==> src/rtl/alu_sequencer.sv <==
// Sequences one ALU operation at a time: latches operands, runs the divider for exactly
// DIV_LATENCY enabled cycles, traps zero divisors and returns the result over valid/ready.
module alu_sequencer #(
   parameter int WIDTH       = 16,
   parameter int DIV_LATENCY = 4
) (
   input  logic             clock,
   input  logic             reset_n,
   input  logic             req_valid,
   output logic             req_ready,
   input  logic [1:0]       req_op,
   input  logic [WIDTH-1:0] req_a,
   input  logic [WIDTH-1:0] req_b,
   output logic             rsp_valid,
   input  logic             rsp_ready,
   output logic [WIDTH-1:0] rsp_data,
   output logic             rsp_divzero,
   output logic             busy,
   output logic [WIDTH-1:0] alu_dataa,
   output logic [WIDTH-1:0] alu_datab,
   output logic [1:0]       alu_s,
   output logic             alu_diven,
   input  logic [WIDTH-1:0] alu_result
);

   typedef enum logic [1:0] {IDLE, DIVWAIT, EXEC, RESP} state_t;

   localparam logic [1:0] OP_DIV   = 2'b11;
   localparam logic [3:0] CNT_INIT = 4'(DIV_LATENCY - 1);

   state_t           state_q, state_d;
   logic [3:0]       cnt_q, cnt_d;
   logic             divzero_q, divzero_d;
   logic [WIDTH-1:0] dataa_q, dataa_d;
   logic [WIDTH-1:0] datab_q, datab_d;
   logic [1:0]       sel_q, sel_d;
   logic [WIDTH-1:0] rsp_data_q, rsp_data_d;
   logic             rsp_divzero_q, rsp_divzero_d;
   logic             accept;

   always_comb begin
      state_d       = state_q;
      cnt_d         = cnt_q;
      divzero_d     = divzero_q;
      dataa_d       = dataa_q;
      datab_d       = datab_q;
      sel_d         = sel_q;
      rsp_data_d    = rsp_data_q;
      rsp_divzero_d = rsp_divzero_q;
      accept        = req_valid && (state_q == IDLE);

      case (state_q)
         IDLE: begin
            if (accept) begin
               dataa_d   = req_a;
               datab_d   = req_b;
               sel_d     = req_op;
               divzero_d = (req_op == OP_DIV) && (req_a == '0);
               // A zero divisor skips the divider entirely so it never sees a zero denominator.
               if ((req_op == OP_DIV) && (req_a != '0)) begin
                  state_d = DIVWAIT;
                  cnt_d   = CNT_INIT;
               end else begin
                  state_d = EXEC;
               end
            end
         end
         DIVWAIT: begin
            if (cnt_q == 4'd0) begin
               state_d = EXEC;
            end else begin
               cnt_d = cnt_q - 4'd1;
            end
         end
         EXEC: begin
            rsp_data_d    = divzero_q ? '1 : alu_result;
            rsp_divzero_d = divzero_q;
            state_d       = RESP;
         end
         RESP: begin
            if (rsp_ready) begin
               state_d = IDLE;
            end
         end
         default: state_d = IDLE;
      endcase
   end

   always_ff @(posedge clock) begin
      if (!reset_n) begin
         state_q       <= IDLE;
         cnt_q         <= 4'd0;
         divzero_q     <= 1'b0;
         dataa_q       <= '0;
         datab_q       <= '0;
         sel_q         <= 2'b00;
         rsp_data_q    <= '0;
         rsp_divzero_q <= 1'b0;
      end else begin
         state_q       <= state_d;
         cnt_q         <= cnt_d;
         divzero_q     <= divzero_d;
         dataa_q       <= dataa_d;
         datab_q       <= datab_d;
         sel_q         <= sel_d;
         rsp_data_q    <= rsp_data_d;
         rsp_divzero_q <= rsp_divzero_d;
      end
   end

   assign req_ready   = (state_q == IDLE);
   assign busy        = (state_q != IDLE);
   assign rsp_valid   = (state_q == RESP);
   assign alu_diven   = (state_q == DIVWAIT);
   assign rsp_data    = rsp_data_q;
   assign rsp_divzero = rsp_divzero_q;
   assign alu_dataa   = dataa_q;
   assign alu_datab   = datab_q;
   assign alu_s       = sel_q;

endmodule

==> config.mk <==
export PLATFORM = asap7
export DESIGN_NAME = alu_sequencer
export DESIGN_NICKNAME = d
export VERILOG_FILES = /design/src/rtl/alu_sequencer.sv
export SDC_FILE = /design/constraint.sdc
export NUM_CORES = 1
export LEC_CHECK = 0
export BUFFER_PORTS_ARGS = -buffer_cell BUFx4_ASAP7_75t_R
export CAP_MARGIN = 20
export CORE_MARGIN = 0.75
export CORE_UTILIZATION = 45
export CORNER = TC
export CTS_CLUSTER_SIZE = 40
export DETAILED_ROUTE_END_ITERATION = 10
export GPL_ROUTABILITY_DRIVEN = 0
export PLACE_DENSITY = 0.78
export SYNTH_ARGS = -nofsm -noshare
export SYNTH_HDL_FRONTEND = slang
export SYNTH_SLANG_ARGS = --single-unit
==> constraint.sdc <==
# times in ps, capacitances in fF
create_clock -name clock -period 221 [get_ports clock]
set_input_delay 11.05 -clock clock [delete_from_list [all_inputs] [get_ports clock]]
set_output_delay 11.05 -clock clock [all_outputs]
set_load 2 [all_outputs]
==> asap7_excerpts/config.mk <==
# Some lines of asap7/config.mk
# The design's config.mk overrides what is set with ?=.
export DONT_USE_CELLS          = *x1p*_ASAP7* *xp*_ASAP7*
export DONT_USE_CELLS          += SDF* ICG*
export PLACE_DENSITY ?= 0.60
export MIN_ROUTING_LAYER       ?= M2
export MIN_CLK_ROUTING_LAYER   ?= M4
export MAX_ROUTING_LAYER       ?= M7
==> asap7_excerpts/tech.lef <==
# Some lines of asap7/lef/asap7_tech_1x_201209.lef
LAYER M2
  TYPE ROUTING ;
  DIRECTION HORIZONTAL ;
  WIDTH 0.018 ;
  PITCH 0.045 0.036 ;
END M2
LAYER M3
  TYPE ROUTING ;
  DIRECTION VERTICAL ;
  PITCH 0.036 ;
  WIDTH 0.018 ;
END M3
LAYER M4
  TYPE ROUTING ;
  DIRECTION HORIZONTAL ;
  PITCH 0.048 ;
  WIDTH 0.024 ;
END M4
LAYER M5
  TYPE ROUTING ;
  DIRECTION VERTICAL ;
  PITCH 0.048 ;
  WIDTH 0.024 ;
END M5
LAYER M6
  TYPE ROUTING ;
  DIRECTION HORIZONTAL ;
  PITCH 0.064 ;
  WIDTH 0.032 ;
END M6
LAYER M7
  TYPE ROUTING ;
  DIRECTION VERTICAL ;
  PITCH 0.064 ;
  WIDTH 0.032 ;
  TYPE ROUTING ;
  DIRECTION VERTICAL ;
END M7
# Some lines of asap7/lef/asap7sc7p5t_28_R_1x_220121a.lef
SITE asap7sc7p5t
  CLASS CORE ;
  SIZE 0.054 BY 0.270 ;
END asap7sc7p5t
==> asap7_excerpts/setRC.tcl <==
# Some lines of asap7/setRC.tcl
# kohm/um and fF/um, for estimates until the routed wires are extracted.
set_layer_rc -layer M2 -resistance 4.62311E-02 -capacitance 1.84542E-01
set_layer_rc -layer M3 -resistance 3.63251E-02 -capacitance 1.53955E-01
set_layer_rc -layer M4 -resistance 2.03083E-02 -capacitance 1.89434E-01
set_layer_rc -layer M5 -resistance 1.93005E-02 -capacitance 1.71593E-01
set_layer_rc -layer M6 -resistance 1.18619E-02 -capacitance 1.76146E-01
set_layer_rc -layer M7 -resistance 1.25311E-02 -capacitance 1.47030E-01
set_wire_rc -signal -resistance 3.23151E-02 -capacitance 1.73323E-01
set_wire_rc -clock -resistance 5.13971E-02 -capacitance 1.44549E-01
==> asap7_excerpts/cells.lib <==
/* Parts of the Liberty data used for synthesis and timing (excerpt, values as in the source). It
   holds, for a selection of cell families, the type with the most total area after synthesis (run
   1). It also covers part of the worst setup path after synthesis (run 1). Some of that path's arcs
   have their delay table, in full. Where several tables fit an arc's edges, the slowest sets its
   delay; tables that set no delay on this path are left out. The other tables are samples, cut to
   their first index points. Units and nominal conditions, the same in each file, are given once.
   Other cells, attributes and tables are omitted. */
/* asap7/lib/NLDM/asap7sc7p5t_INVBUF_RVT_TT_nldm_220122.lib.gz */
library (asap7sc7p5t_INVBUF_RVT_TT_nldm_211120) {
  delay_model : table_lookup;
  capacitive_load_unit (1,ff);
  leakage_power_unit : "1pW";
  time_unit : "1ps";
  voltage_unit : "1V";
  nom_temperature : 25;
  nom_voltage : 0.7;
  operating_conditions (PVT_0P7V_25C) {
    process : 1;
    temperature : 25;
    voltage : 0.7;
  }
  lu_table_template (delay_template_7x7_x1) {
    variable_1 : input_net_transition;
    variable_2 : total_output_net_capacitance;
  }
  cell (BUFx4_ASAP7_75t_R) {
    area : 0.10206;
    pin (Y) {
      direction : output;
      function : "A";
      timing () {
        related_pin : "A";
        timing_sense : positive_unate;
        timing_type : combinational;
        cell_rise (delay_template_7x7_x1) {
          index_1 ("5, 10, 20, 40, 80, 160, 320");
          index_2 ("2.88, 5.76, 11.52, 23.04, 46.08, 92.16, 184.32");
          values ( \
            "23.7587, 27.5835, 34.109, 46.0553, 69.2477, 115.287, 207.132", \
            "25.4088, 29.4016, 35.8348, 47.7925, 71.0026, 117.017, 208.998", \
            "28.9771, 32.7854, 39.2986, 51.2578, 74.4463, 120.468, 212.361", \
            "35.6106, 39.4194, 45.9622, 57.8366, 80.9503, 126.823, 218.753", \
            "45.6689, 49.6695, 56.3117, 68.2579, 91.2404, 137.248, 229.125", \
            "59.2667, 63.6185, 70.3686, 82.6114, 105.562, 151.419, 242.973", \
            "76.7032, 81.6944, 89.2514, 101.57, 124.54, 170.265, 262.29" \
          );
        }
      }
    }
    pin (A) {
      direction : input;
      capacitance : 0.538751;
    }
  }
  cell (INVx1_ASAP7_75t_R) {
    area : 0.04374;
    leakage_power () {
      value : 51.1588;
    }
    pin (Y) {
      direction : output;
      function : "!A";
    }
    pin (A) {
      direction : input;
      capacitance : 0.619928;
    }
  }
}
/* asap7/lib/NLDM/asap7sc7p5t_OA_RVT_TT_nldm_211120.lib.gz */
library (asap7sc7p5t_OA_RVT_TT_nldm_211120) {
  lu_table_template (delay_template_7x7_x1) {
    variable_1 : input_net_transition;
    variable_2 : total_output_net_capacitance;
  }
  cell (OA211x2_ASAP7_75t_R) {
    area : 0.11664;
    leakage_power () {
      value : 158.446;
    }
    pin (Y) {
      direction : output;
      function : "(A1 * B * C) + (A2 * B * C)";
      timing () {
        related_pin : "B";
        timing_sense : positive_unate;
        timing_type : combinational;
        when : "(A1 * !A2 * C)";
        cell_rise (delay_template_7x7_x1) {
          index_1 ("5, 10, 20, 40, 80, 160, 320");
          index_2 ("1.44, 2.88, 5.76, 11.52, 23.04, 46.08, 92.16");
          values ( \
            "26.8818, 31.0281, 37.9467, 50.1632, 73.3095, 118.95, 209.947", \
            "28.1596, 32.3016, 39.224, 51.4423, 74.5994, 120.24, 211.237", \
            "30.5514, 34.6914, 41.607, 53.8302, 76.9886, 122.632, 213.629", \
            "35.2752, 39.3389, 46.2939, 58.5393, 81.6918, 127.335, 218.341", \
            "41.9264, 46.1961, 53.2508, 65.6439, 88.9359, 134.556, 225.561", \
            "51.2386, 55.7007, 62.8966, 75.3575, 98.6888, 144.629, 235.633", \
            "61.6495, 66.6284, 74.2375, 86.9493, 110.284, 155.894, 247.075" \
          );
        }
      }
    }
    pin (A1) {
      direction : input;
      capacitance : 0.488092;
    }
    pin (A2) {
      direction : input;
      capacitance : 0.516908;
    }
    pin (B) {
      direction : input;
      capacitance : 0.393812;
    }
    pin (C) {
      direction : input;
      capacitance : 0.404454;
    }
  }
}
/* asap7/lib/NLDM/asap7sc7p5t_SEQ_RVT_TT_nldm_220123.lib */
library (asap7sc7p5t_SEQ_RVT_TT_nldm_220123) {
  power_lut_template (passive_power_template_7x1) {
    variable_1 : input_transition_time;
  }
  cell (DFFHQNx1_ASAP7_75t_R) {
    area : 0.2916;
    leakage_power () {
      value : 229.737;
    }
    pin (QN) {
      direction : output;
      function : "IQN";
    }
    pin (CLK) {
      direction : input;
      capacitance : 0.474736;
      internal_power () {
        when : "(!D * !QN)";
        fall_power (passive_power_template_7x1) {
          index_1 ("5, 10, 20");
          values ( \
            "0.573837, 0.570405, 0.564506" \
          );
        }
      }
    }
    pin (D) {
      direction : input;
      capacitance : 0.558822;
    }
    ff (IQN,IQNN) {
      clocked_on : "CLK";
      next_state : "!D";
    }
  }
}
/* asap7/lib/NLDM/asap7sc7p5t_SIMPLE_RVT_TT_nldm_211120.lib.gz */
library (asap7sc7p5t_SIMPLE_RVT_TT_nldm_211120) {
  lu_table_template (delay_template_7x7_x1) {
    variable_1 : input_net_transition;
    variable_2 : total_output_net_capacitance;
  }
  cell (OR2x2_ASAP7_75t_R) {
    area : 0.08748;
    leakage_power () {
      value : 150.186;
    }
    pin (Y) {
      direction : output;
      function : "(A) + (B)";
      timing () {
        related_pin : "B";
        timing_sense : positive_unate;
        timing_type : combinational;
        cell_rise (delay_template_7x7_x1) {
          index_1 ("5, 10, 20, 40, 80, 160, 320");
          index_2 ("1.44, 2.88, 5.76, 11.52, 23.04, 46.08, 92.16");
          values ( \
            "17.883, 21.28, 27.3658, 38.9761, 61.8587, 107.498, 198.67", \
            "19.582, 23.0386, 29.118, 40.7352, 63.635, 109.222, 200.397", \
            "22.9323, 26.2979, 32.3602, 43.7692, 66.8108, 112.457, 203.633", \
            "28.5069, 31.9444, 38.0688, 49.646, 72.5021, 118.16, 209.345", \
            "36.1369, 39.7059, 45.89, 57.5065, 80.3852, 126.075, 217.271", \
            "46.4171, 50.254, 56.6471, 68.2843, 91.2092, 137.075, 228.201", \
            "60.1183, 64.5641, 71.2658, 83.1138, 105.81, 151.416, 242.608" \
          );
        }
      }
    }
    pin (A) {
      direction : input;
      capacitance : 0.506717;
    }
    pin (B) {
      direction : input;
      capacitance : 0.520764;
    }
  }
}
---- Cells and area after synthesis (run 1), for the excerpt's cell types ----
instances and area
  cell type                      count  area of all instances (sq um)
  DFFHQNx1                       58     16.913
  OA211x2                        52     6.065
  OR2x2                          34     2.974
  INVx1                          60     2.624
  BUFx4                          1      0.102
  types not in the excerpt (19)  74     6.911
  total                          279    35.590

---- Cell delays on the worst setup path before layout (run 1) ----
OpenSTA, ideal clock, no wires.
start of the path
  path type ............................... reg2reg
  clock arrival at the launching flip-flop .. 0.0 ps
arcs
  cell type  arc        edges         input slew (ps)  output load (fF)  cell delay (ps)
  DFFHQNx1   CLK -> QN  rise -> rise  0.0              0.54              43.9
  BUFx4      A -> Y     rise -> rise  16.2             7.95              34.0
  AND3x1     B -> Y     rise -> rise  24.4             4.21              42.9
  BUFx2      A -> Y     rise -> rise  42.1             5.27              36.5
  OR2x2      B -> Y     rise -> rise  27.4             0.39              22.5
  OA211x2    B -> Y     rise -> rise  7.1              0.56              24.9
at the end point
  data arrival time ....................... 204.7 ps
  data required time ...................... 200.9 ps
  path slack .............................. -3.8 ps

==> results of run 1 <==
[worst reg2reg max path: stages, from the launching register on]
cell      delay, ps
DFFHQNx1         60
BUFx3            29
BUFx4f           23
OR3x1            27
OA21x2           19
OAI21x1           8
AO21x1           21
OA21x2           23
[final cells by class]
cell class,instances,area (um^2)
Timing Repair Buffer,187,17.5
Clock buffer,14,1.59
Fill cell,371,21.1
Tap cell,64,1.87
Sequential cell,58,16.9
Inverter,61,2.70
Multi-Input combinational cell,143,14.8
[power groups by stage]
stage                     clock, mW  sequential (mW)  combinational (mW)
after floorplan                   0            0.402               0.207
after global placement            0            0.405               0.327
after detailed placement          0            0.405               0.329
after CTS                     0.235            0.389               0.350
after global routing          0.246            0.391               0.380
final                         0.232            0.389               0.364
[flip-flops by register name (all words and copies together) (netlist names)]
name / count
alu_s: 2
rsp_divzero: 1
state_q: 2
divzero_q: 1
rsp_data: 16
alu_dataa: 16
cnt_q: 4
alu_datab: 16
[cell usage in the layout (no fill, tap or decap), types with 3 or more instances in the layout]
cell type    n
AND2x2       3
AND3x1       3
BUFx10       4
BUFx2       74
BUFx3        6
BUFx4      105
BUFx4f       4
BUFx6f       8
DFFHQNx1    58
INVx1       59
NAND2x1      3
NAND2x2      3
OA211x2     52
OA21x2       6
OAI21x1      3
OR2x2       34
OR3x1       20
OR4x1        3
[layer usage]
metal  vias to the layer above  track usage  share of wire
M4                          51       0.0496           0.12
M5                           0       0.0359          0.028
M6                           0            0              0
M7                           -            0              0
M2                        1596        0.212           0.40
M3                         201        0.170           0.45
M1                        1283            -              -
[Yosys cell counts]
| cell type | n | area share |
|---|---|---|
| OA211x2 | 52 | 0.17 |
| AO21x1 | 2 | 0.0049 |
| NAND2x2 | 2 | 0.0082 |
| BUFx4 | 1 | 0.0029 |
| AOI21x1 | 2 | 0.0066 |
| NOR2x1 | 2 | 0.0049 |
| AOI221x1 | 1 | 0.0057 |
| INVx1 | 60 | 0.074 |
| BUFx3 | 1 | 0.0025 |
| OR2x2 | 34 | 0.084 |
| OA21x2 | 6 | 0.017 |
| OR4x1 | 3 | 0.0086 |
| OR3x1 | 20 | 0.049 |
| AND3x1 | 4 | 0.0098 |
| AND4x1 | 1 | 0.0029 |
| OR5x1 | 2 | 0.0066 |
| AND2x2 | 3 | 0.0074 |
| BUFx2 | 15 | 0.031 |
| DFFHQNx1 | 58 | 0.48 |
| INVx2 | 1 | 0.0016 |
| AOI211x1 | 1 | 0.0049 |
| NAND2x1 | 4 | 0.0098 |
| OAI21x1 | 3 | 0.0098 |
| AO21x2 | 1 | 0.0029 |
[per-stage QoR]
stage,cell area [um^2],setup WS (ps)
floorplan,35.6,-1.82
global placement,48.4,-5.95
detailed placement,48.4,-7.51
CTS,53.1,0.370
global route,55.4,-8.05
finish,55.4,-1.64
[repair_timing]
item / CTS / global route
endpoints found under the hold margin: 36 / 28
setup buffers: 2 / 2
hold buffers: 37 / 28
pin swaps: 0 / 2
resized for setup: 5 / 4
setup endpoints to repair: 3 / 24
[cell families after synthesis]
kind of cell,count (synthesis),share of synthesized area
and+or+nand+nor,75,0.191
buffers and inverters,78,0.111
DFF,58,0.475
AOI/OAI and AO/OA,68,0.222
[worst max-delay path by stage]
stage	slack [ps]	to	depth (start not counted)	startpoint
floorplan	-2	alu_datab[0]	6	state_q[0]
global placement	-6	cnt_q[3]	6	req_a[7]
detailed placement	-8	cnt_q[3]	6	req_a[7]
CTS	0.4	alu_diven	4	state_q[1]
global route	-8	state_q[0]	7	state_q[1]
finish	-2	state_q[0]	7	state_q[1]
==> impl_metrics.csv, run 1 <==
group,metric,value,unit
status,outcome,"finished with violations",
status,violations,"negative setup slack",
worst_setup_path,required,269,ps
clock_tree,cts.sinks,58,
power,pwr-share-comb,0.369,
drt,initialDrtViolationCount,55,
drt,via_per_inst,5.94,
worst_setup_path,r2r_cells,7,
cells_and_area,diodes,0,
power,seq_power_share,0.395,
sta,min_period,223,ps
drt,post_drt_wl_per_cell,1.61,um
cells_and_area,area_delta_synth_final,55.7,%
worst_setup_path,path_delay_family,"compound AO/OA/AOI/OAI gates",
power,switching_power,269,uW
floorplanning,placementRows,32,
clock_tree,cts_htree_levels,3,
synth,synth_fp_nets,333,
clock_tree,numCtsBuffers,9,
min_path,worstHoldEndpoint,"alu_datab[3]",
place,numPortBuffers,108,
cells_and_area,utilization,0.724,
clock_tree,cts-root-buf,"BUFx2",
power,peakVddDrop,0.00436,V
cells_and_area,nNetsFinal,514,
place,hpwl,564,um
drt,drc_errors,0,
worst_setup_path,r2r-end,"state_q[0]",
synth,avgSynthCellArea,0.128,um^2
power,swShare,0.273,
min_path,worst_hold_path_type,"primary input to register",
clock_tree,clkLatencyLatePin,60,ps
clock_tree,cts_tree,"built",
synth,synth_cell_types,24,
floorplanning,die_y,10.4,um
worst_setup_path,arrival,271,ps
flow_run,drv_cap,0,
worst_setup_path,path_buf_inv,2,
place,placed_cells,444,
sta,setup_viol,1,
sta,period_share,1.01,
sta,fin_setup_tns,-1.64,ps
worst_setup_path,critPathLaunchType,"register",
worst_setup_path,crit_chain,"BUFx3 > BUFx4f > OR3x1 > OA21x2 > OAI21x1 > AO21x1 > OA21x2",
power,p_total,984,uW
sta,slew-limit-headroom,0.632,
worst_setup_path,crit_type,"register to register",
worst_setup_path,reg2reg_from,"state_q[1]",
drt,num_vias,3131,
cells_and_area,drive_above_1_share,0.657,
floorplanning,die_w,10.4,um
sta,setup_ws,-1.64,ps
global_route,grt_max_degree,58,
floorplanning,start_util,0.465,
synth,synth_area,35.6,um^2
synth,ys_ff_latch,58,
drt,drt-total-wl,848,um
sta,fmax,4.49,GHz
synth,ys_warn_count,1,
floorplanning,ios,109,
sta,rsz0062_at_grt,"true",
drt,m2_length,337,um
drt,wl_m4,101,um
floorplanning,die_area,108,um^2
cells_and_area,instances_no_fill,527,
clock_tree,cts_max_path_buffers,2,
global_route,grt.overflow.total,0,
worst_setup_path,crit_top_cell,"OA21x2",
synth,synthCells,279,
sta,worst_clock_skew,4.39,ps
global_route,track_usage,0.0950,
clock_tree,clk_pin_slew_worst_paths,29,ps
min_path,holdPathStages,3,
worst_setup_path,slowest_delay,60,ps
sta,finalMaxSlewViolations,0,
worst_setup_path,rrSetupSlack,-2,ps
drt,drt_first_pass_iters,3,
global_route,grt_pass1_vias,2991,
power,internal-power,716,uW
worst_setup_path,cp_max_fo,4,
min_path,hp-start,"req_b[3]",
sta,whs,5.23,ps
power,pwr-share-clk,0.235,
worst_setup_path,cp-end-kind,"register",
drt,route.m3.wl,385,um
sta,tightest_slew,118,ps
power,leakagePower,53.8,nW
floorplanning,design.core.area,76.5,um^2
power,pwr_density_cell,17800,nW/um^2
global_route,grt_pass1_wl,1360,um
sta,hold_viol_final,0,
worst_setup_path,crit_slowest_cell,"DFFHQNx1",
drt,postRouteAntennaNets,0,
synth,yosysSeqAreaShare,0.475,
Power figures use the tool's default switching activity.
==> run 2: changes to the inputs <==
SETUP_SLACK_MARGIN = 5.0   (was default)
==> run 2 against run 1 <==
  * The flow now finishes without violations
  * Sequential power barely moved
  * Combinational power rose by 3%
  * Non-clock buffer count grew 3
  * Die area did not move
  * Routed wire length is 7.0% higher
  * First-iteration DRC count increased by 15%
  * Setup slack gained 2.7 ps
  * Final area increased by 0.45%
==> impl_metrics.csv, run 2 (synthesis results as in run 1) <==
group,metric,value,unit
power,seq_power_share,0.401,
cells_and_area,area_delta_synth_final,56.4,%
sta,fmax,4.55,GHz
clock_tree,cts-root-buf,"BUFx2",
sta,setup_viol,0,
cells_and_area,fillers,349,
worst_setup_path,critPathLaunchType,"register",
clock_tree,cts.sinks,58,
global_route,grt_max_degree,58,
power,internal-power,695,uW
sta,tightest_slew,118,ps
drt,drc_errors,0,
floorplanning,die_w,10.4,um
clock_tree,clkLatencyLatePin,60,ps
sta,period_share,0.995,
clock_tree,numCtsBuffers,9,
clock_tree,clk_pin_slew_worst_paths,28,ps
global_route,grt_pass1_vias,3040,
power,pwr-share-comb,0.385,
sta,rsz0062_at_grt,"true",
min_path,worst_hold_path_type,"primary input to register",
worst_setup_path,cp-end-kind,"register",
status,outcome,"completed",
floorplanning,ios,109,
drt,drt_first_pass_iters,2,
place,hpwl,551,um
power,pwr_density_cell,17400,nW/um^2
worst_setup_path,required,275,ps
clock_tree,cts_htree_levels,3,
sta,finalMaxSlewViolations,0,
drt,postRouteAntennaNets,0,
worst_setup_path,rrSetupSlack,1,ps
drt,via_per_inst,6.12,
floorplanning,placementRows,32,
cells_and_area,diodes,0,
sta,setup_ws,1.03,ps
global_route,grt.overflow.total,0,
floorplanning,die_area,108,um^2
place,pre_cts_ws,-5.50,ps
place,numPortBuffers,108,
power,leakagePower,54.3,nW
drt,m2_length,342,um
clock_tree,cts_max_path_buffers,2,
drt,drt-total-wl,907,um
drt,initialDrtViolationCount,63,
global_route,grt_pass1_wl,1350,um
flow_run,drv_cap,0,
cells_and_area,design_area,55.7,um^2
power,switching_power,276,uW
cells_and_area,drive_above_1_share,0.659,
drt,num_vias,3241,
power,peakVddDrop,0.00445,V
sta,worst_clock_skew,5.67,ps
power,swShare,0.284,
floorplanning,start_util,0.465,
sta,hold_viol_final,0,
sta,min_period,220,ps
drt,wl_m4,103,um
floorplanning,die_y,10.4,um
power,p_total,971,uW
worst_setup_path,arrival,274,ps
drt,post_drt_wl_per_cell,1.71,um
sta,slew-limit-headroom,0.632,
place,placed_area,48.4,um^2
power,pwr-share-clk,0.213,
worst_setup_path,crit_type,"register to register",
floorplanning,design.core.area,76.5,um^2
worst_setup_path,cp_max_fo,17,
cells_and_area,nNetsFinal,517,
cells_and_area,final_common_cell,"BUFx4",
clock_tree,cts_tree,"built",
cells_and_area,layout_common_cells,"BUFx4, BUFx2, INVx1, DFFHQNx1, OA211x2",
drt,route.m3.wl,430,um
global_route,track_usage,0.0943,
## run 2: final timing paths
kind / startpoint / endpoint / cells past startpoint
min: rsp_ready / state_q[1] / 4
min reg2reg: cnt_q[3] / cnt_q[3] / 1
max reg2reg: state_q[1] / rsp_data[15] / 6
max: state_q[1] / rsp_data[15] / 6
## run 2: area by class of cell
class                           count  area [um^2]  share of cell area
Clock buffer                       13         1.30              0.0233
Sequential cell                    58         16.9               0.304
Timing Repair Buffer              190         17.9               0.323
Inverter                           61         2.71              0.0487
Tap cell                           64         1.87              0.0335
Multi-Input combinational cell    143         14.8               0.267
Clock inverter                      1       0.0729             0.00131
## run 2: through the flow
stage | hold WS [ps] | cells | setup TNS, ps | utilization
after floorplan | 14.6 | 279 | 0 | -
after global placement | 39.0 | 444 | -16.0 | 0.633
after detailed placement | 40.2 | 444 | -12.6 | 0.633
after CTS | 0.362 | 499 | 0 | 0.694
after global routing | 0.288 | 530 | -124 | 0.727
final | 4.70 | 530 | 0 | 0.727
## run 2: timing repair
action / CTS / global route
hold buffers: 37 / 27
pin swaps: 2 / 13
resized for setup: 8 / 10
setup endpoints to repair: 9 / 52
endpoints found under the hold margin: 36 / 27
setup buffers: 4 / 2
cloned: 0 / 2
## run 2: worst max-delay path, cell delays in order, from the launching register on
cell	delay [ps]
DFFHQNx1	59
BUFx3	28
INVx1	20
NAND2x1	14
BUFx6f	24
OR3x1	30
OA211x2	35
## run 2: power groups by stage
stage               combinational, mW  clock, mW  sequential [mW]
floorplan                       0.209          0            0.402
global placement                0.327          0            0.405
detailed placement              0.328          0            0.405
CTS                             0.354      0.209            0.389
global route                    0.390      0.218            0.391
finish                          0.374      0.207            0.389
## run 2: routing by layer
metal,track usage,vias up,share of wire
M4,0.0484,48,0.11
M1,-,1289,-
M6,0,0,0
M3,0.169,226,0.47
M5,0.0359,2,0.034
M7,0,-,0
M2,0.212,1676,0.38
==> run 3: changes to the inputs <==
ABC_AREA = 1   (was default)
PLACE_DENSITY = 0.77   (was 0.78)
==> run 3 against run 2 <==
  * Final area rose by 3.4%
  * Largest power group is now combinational cells
  * Setup slack improved by 2.4 ps
  * Sequential power rose by 5.1%
  * Critical endpoint is now alu_datab[10]
  * Clock power rose by 6%
  * Sequential cell count did not move
  * First-iteration DRC count fell by 17%
  * Power rose by 10%
  * Largest cell class unchanged
==> impl_metrics.csv, run 3 <==
group,metric,value,unit
worst_setup_path,crit_top_cell,"OA21x2",
worst_setup_path,crit_slowest_cell,"DFFHQNx1",
global_route,grt.overflow.total,0,
cells_and_area,final_common_cell,"BUFx4",
floorplanning,die_area,112,um^2
flow_run,drv_cap,0,
sta,tightest_slew,96.5,ps
floorplanning,die_w,10.6,um
drt,drc_errors,0,
power,pwr_density_cell,18600,nW/um^2
synth,ys_warn_count,1,
power,pwr-share-comb,0.412,
sta,rsz0062_at_grt,"true",
worst_setup_path,r2r-end,"alu_datab[10]",
sta,finalMaxSlewViolations,0,
power,p_total,1.07,mW
synth,synth_area,37.0,um^2
power,swShare,0.292,
sta,fin_setup_tns,0,ps
worst_setup_path,critPathLaunchType,"register",
cells_and_area,diodes,0,
drt,drt-total-wl,828,um
cells_and_area,layout_common_cells,"BUFx4, BUFx2, OA21x2, INVx1, DFFHQNx1",
global_route,grt_pass1_wl,1320,um
worst_setup_path,cp_max_fo,19,
sta,setup_viol,0,
synth,ys_ff_latch,58,
drt,post_drt_wl_per_cell,1.49,um
worst_setup_path,crit_chain,"BUFx3 > AND2x4 > NAND2x2 > BUFx6f > OA21x2 > OA21x2",
place,placed_cells,465,
power,switching_power,313,uW
sta,worst_clock_skew,5.17,ps
synth,synth_most_common_cell,"OA21x2",
synth,yosys.area.top_type,"DFFHQNx1",
worst_setup_path,path_buf_inv,2,
cells_and_area,fillers,360,
sta,setup_ws,3.41,ps
clock_tree,cts.sinks,58,
synth,avgSynthCellArea,0.125,um^2
sta,min_period,218,ps
floorplanning,start_util,0.460,
cells_and_area,area_delta_synth_final,55.7,%
clock_tree,numCtsBuffers,9,
synth,synthCells,295,
drt,initialDrtViolationCount,52,
min_path,worst_hold_path_type,"primary input to register",
drt,drt_first_pass_iters,4,
synth,yosysSeqAreaShare,0.457,
floorplanning,placementRows,33,
min_path,holdPathStages,3,
worst_setup_path,rrSetupSlack,3,ps
worst_setup_path,reg2reg_from,"state_q[0]",
worst_setup_path,r2r_cells,6,
drt,via_per_inst,5.78,
cells_and_area,drive_above_1_share,0.644,
power,internal-power,757,uW
floorplanning,die_y,10.6,um
sta,hold_viol_final,0,
worst_setup_path,cp-end-kind,"register",
place,numPortBuffers,108,
synth,synth_fp_nets,349,
synth,synth_top_area_frac,0.457,
clock_tree,cts_max_path_buffers,2,
global_route,track_usage,0.0917,
sta,period_share,0.985,
power,seq_power_share,0.383,
floorplanning,design.core.area,80.4,um^2
worst_setup_path,slowest_delay,61,ps
worst_setup_path,startpoint,"state_q[0]",
worst_setup_path,crit_type,"register to register",
worst_setup_path,arrival,265,ps
synth,synthArstFlopShare,0,
synth,yosys-top-cells-count,"OA21x2, INVx1, DFFHQNx1",
global_route,grt_max_degree,46,
cells_and_area,instances_no_fill,555,
min_path,hp-start,"alu_result[7]",
sta,whs,6.16,ps
place,pre_cts_ws,2.88,ps
drt,num_vias,3206,
clock_tree,cts_tree,"built",
synth,synth_cell_types,19,
floorplanning,ios,109,
clock_tree,cts_htree_levels,3,
power,peakVddDrop,0.00496,V
power,leakagePower,56.2,nW
status,outcome,"completed",
synth,synth_ff_type,"DFFHQNx1",
sta,fmax,4.60,GHz
clock_tree,cts-root-buf,"BUFx2",
sta,slew-limit-headroom,0.698,
global_route,grt_pass1_vias,3117,
cells_and_area,nNetsFinal,538,
drt,postRouteAntennaNets,0,
clock_tree,clkLatencyLatePin,60,ps
power,pwr-share-clk,0.205,
worst_setup_path,required,269,ps
synth,synth_area_leaders,"DFFHQNx1, OA21x2, INVx1",
place,hpwl,544,um
clock_tree,clk_pin_slew_worst_paths,29,ps
worst_setup_path,path_delay_family,"flip-flops",
min_path,worstHoldEndpoint,"rsp_data[7]",
==> run 3: changes by cell type in the layout (fill, tap and decap cells not counted), moves of 6 or more <==
cell,before,now
OA21x2,6,71
OA211x2,52,18
OR2x2,34,0
OR3x1,20,1
AO21x1,2,19
NOR2x1,1,15
BUFx3,8,15
NAND2x1,3,9
==> run 3: worst max path at each step <==
stage / end / cells past startpoint
6_report: alu_datab[10] / 6
5_1_grt: state_q[0] / 9
4_1_cts: alu_datab[10] / 6
3_5_place_dp: cnt_q[2] / 7
3_3_place_gp: cnt_q[2] / 7
2_1_floorplan: cnt_q[2] / 7
==> run 3: metal layers <==
metal  GRT usage  part of all wire  up-vias  wire length (um)
M1             -                 -     1324                 -
M2         0.194              0.38     1628               317
M3         0.170              0.46      204               379
M4        0.0526              0.12       50                99
M5        0.0361             0.037        0                31
M6             0                 0        0                 0
M7             0                 0        -                 0
==> run 3: logic make-up (layout without fill, tap and decap cells) <==
family / Yosys count / count (layout) / share of synthesized area
AO/OA/AOI/OAI: 118 / 118 / 0.329
buffers and inverters: 81 / 275 / 0.115
flip-flops: 58 / 58 / 0.457
AND/OR/NAND/NOR: 37 / 37 / 0.0938
XOR/XNOR: 1 / 1 / 0.00434
==> run 3: per-stage QoR <==
step | instance area [um^2] | utilization
6_report | 57.6 | 0.716
5_1_grt | 57.6 | 0.716
4_1_cts | 56.3 | 0.701
3_5_place_dp | 50.0 | 0.622
3_3_place_gp | 50.0 | 0.622
2_1_floorplan | 37.1 | -
==> run 3: layout make-up <==
cell class | count | area, um^2 | area share
clock buffers | 16 | 1.56 | 0.0271
inverters | 63 | 2.83 | 0.0491
multi-input cells | 156 | 15.9 | 0.276
flip-flops and latches | 58 | 16.9 | 0.294
well taps | 66 | 1.92 | 0.0334
repair buffers | 196 | 18.5 | 0.321
==> run 3: timing repair <==
item	CTS	global route
hold buffers	53	11
setup endpoints to repair	6	44
setup buffers	8	2
endpoints found under the hold margin	52	11
gates cloned	0	0
resized for setup	8	9
pin swaps	4	7
==> run 3: power by group through the flow <==
stage	combinational, mW	sequential, mW	clock (mW)
final	0.441	0.409	0.219
after global routing	0.460	0.411	0.233
after detailed placement	0.394	0.423	0
after global placement	0.391	0.423	0
after floorplan	0.253	0.423	0
after CTS	0.429	0.410	0.222
==> run 3: worst min-delay path: cells and delay by family <==
kind,cells,cell delay [ps]
compound gates,1,30
buf+inv,2,39
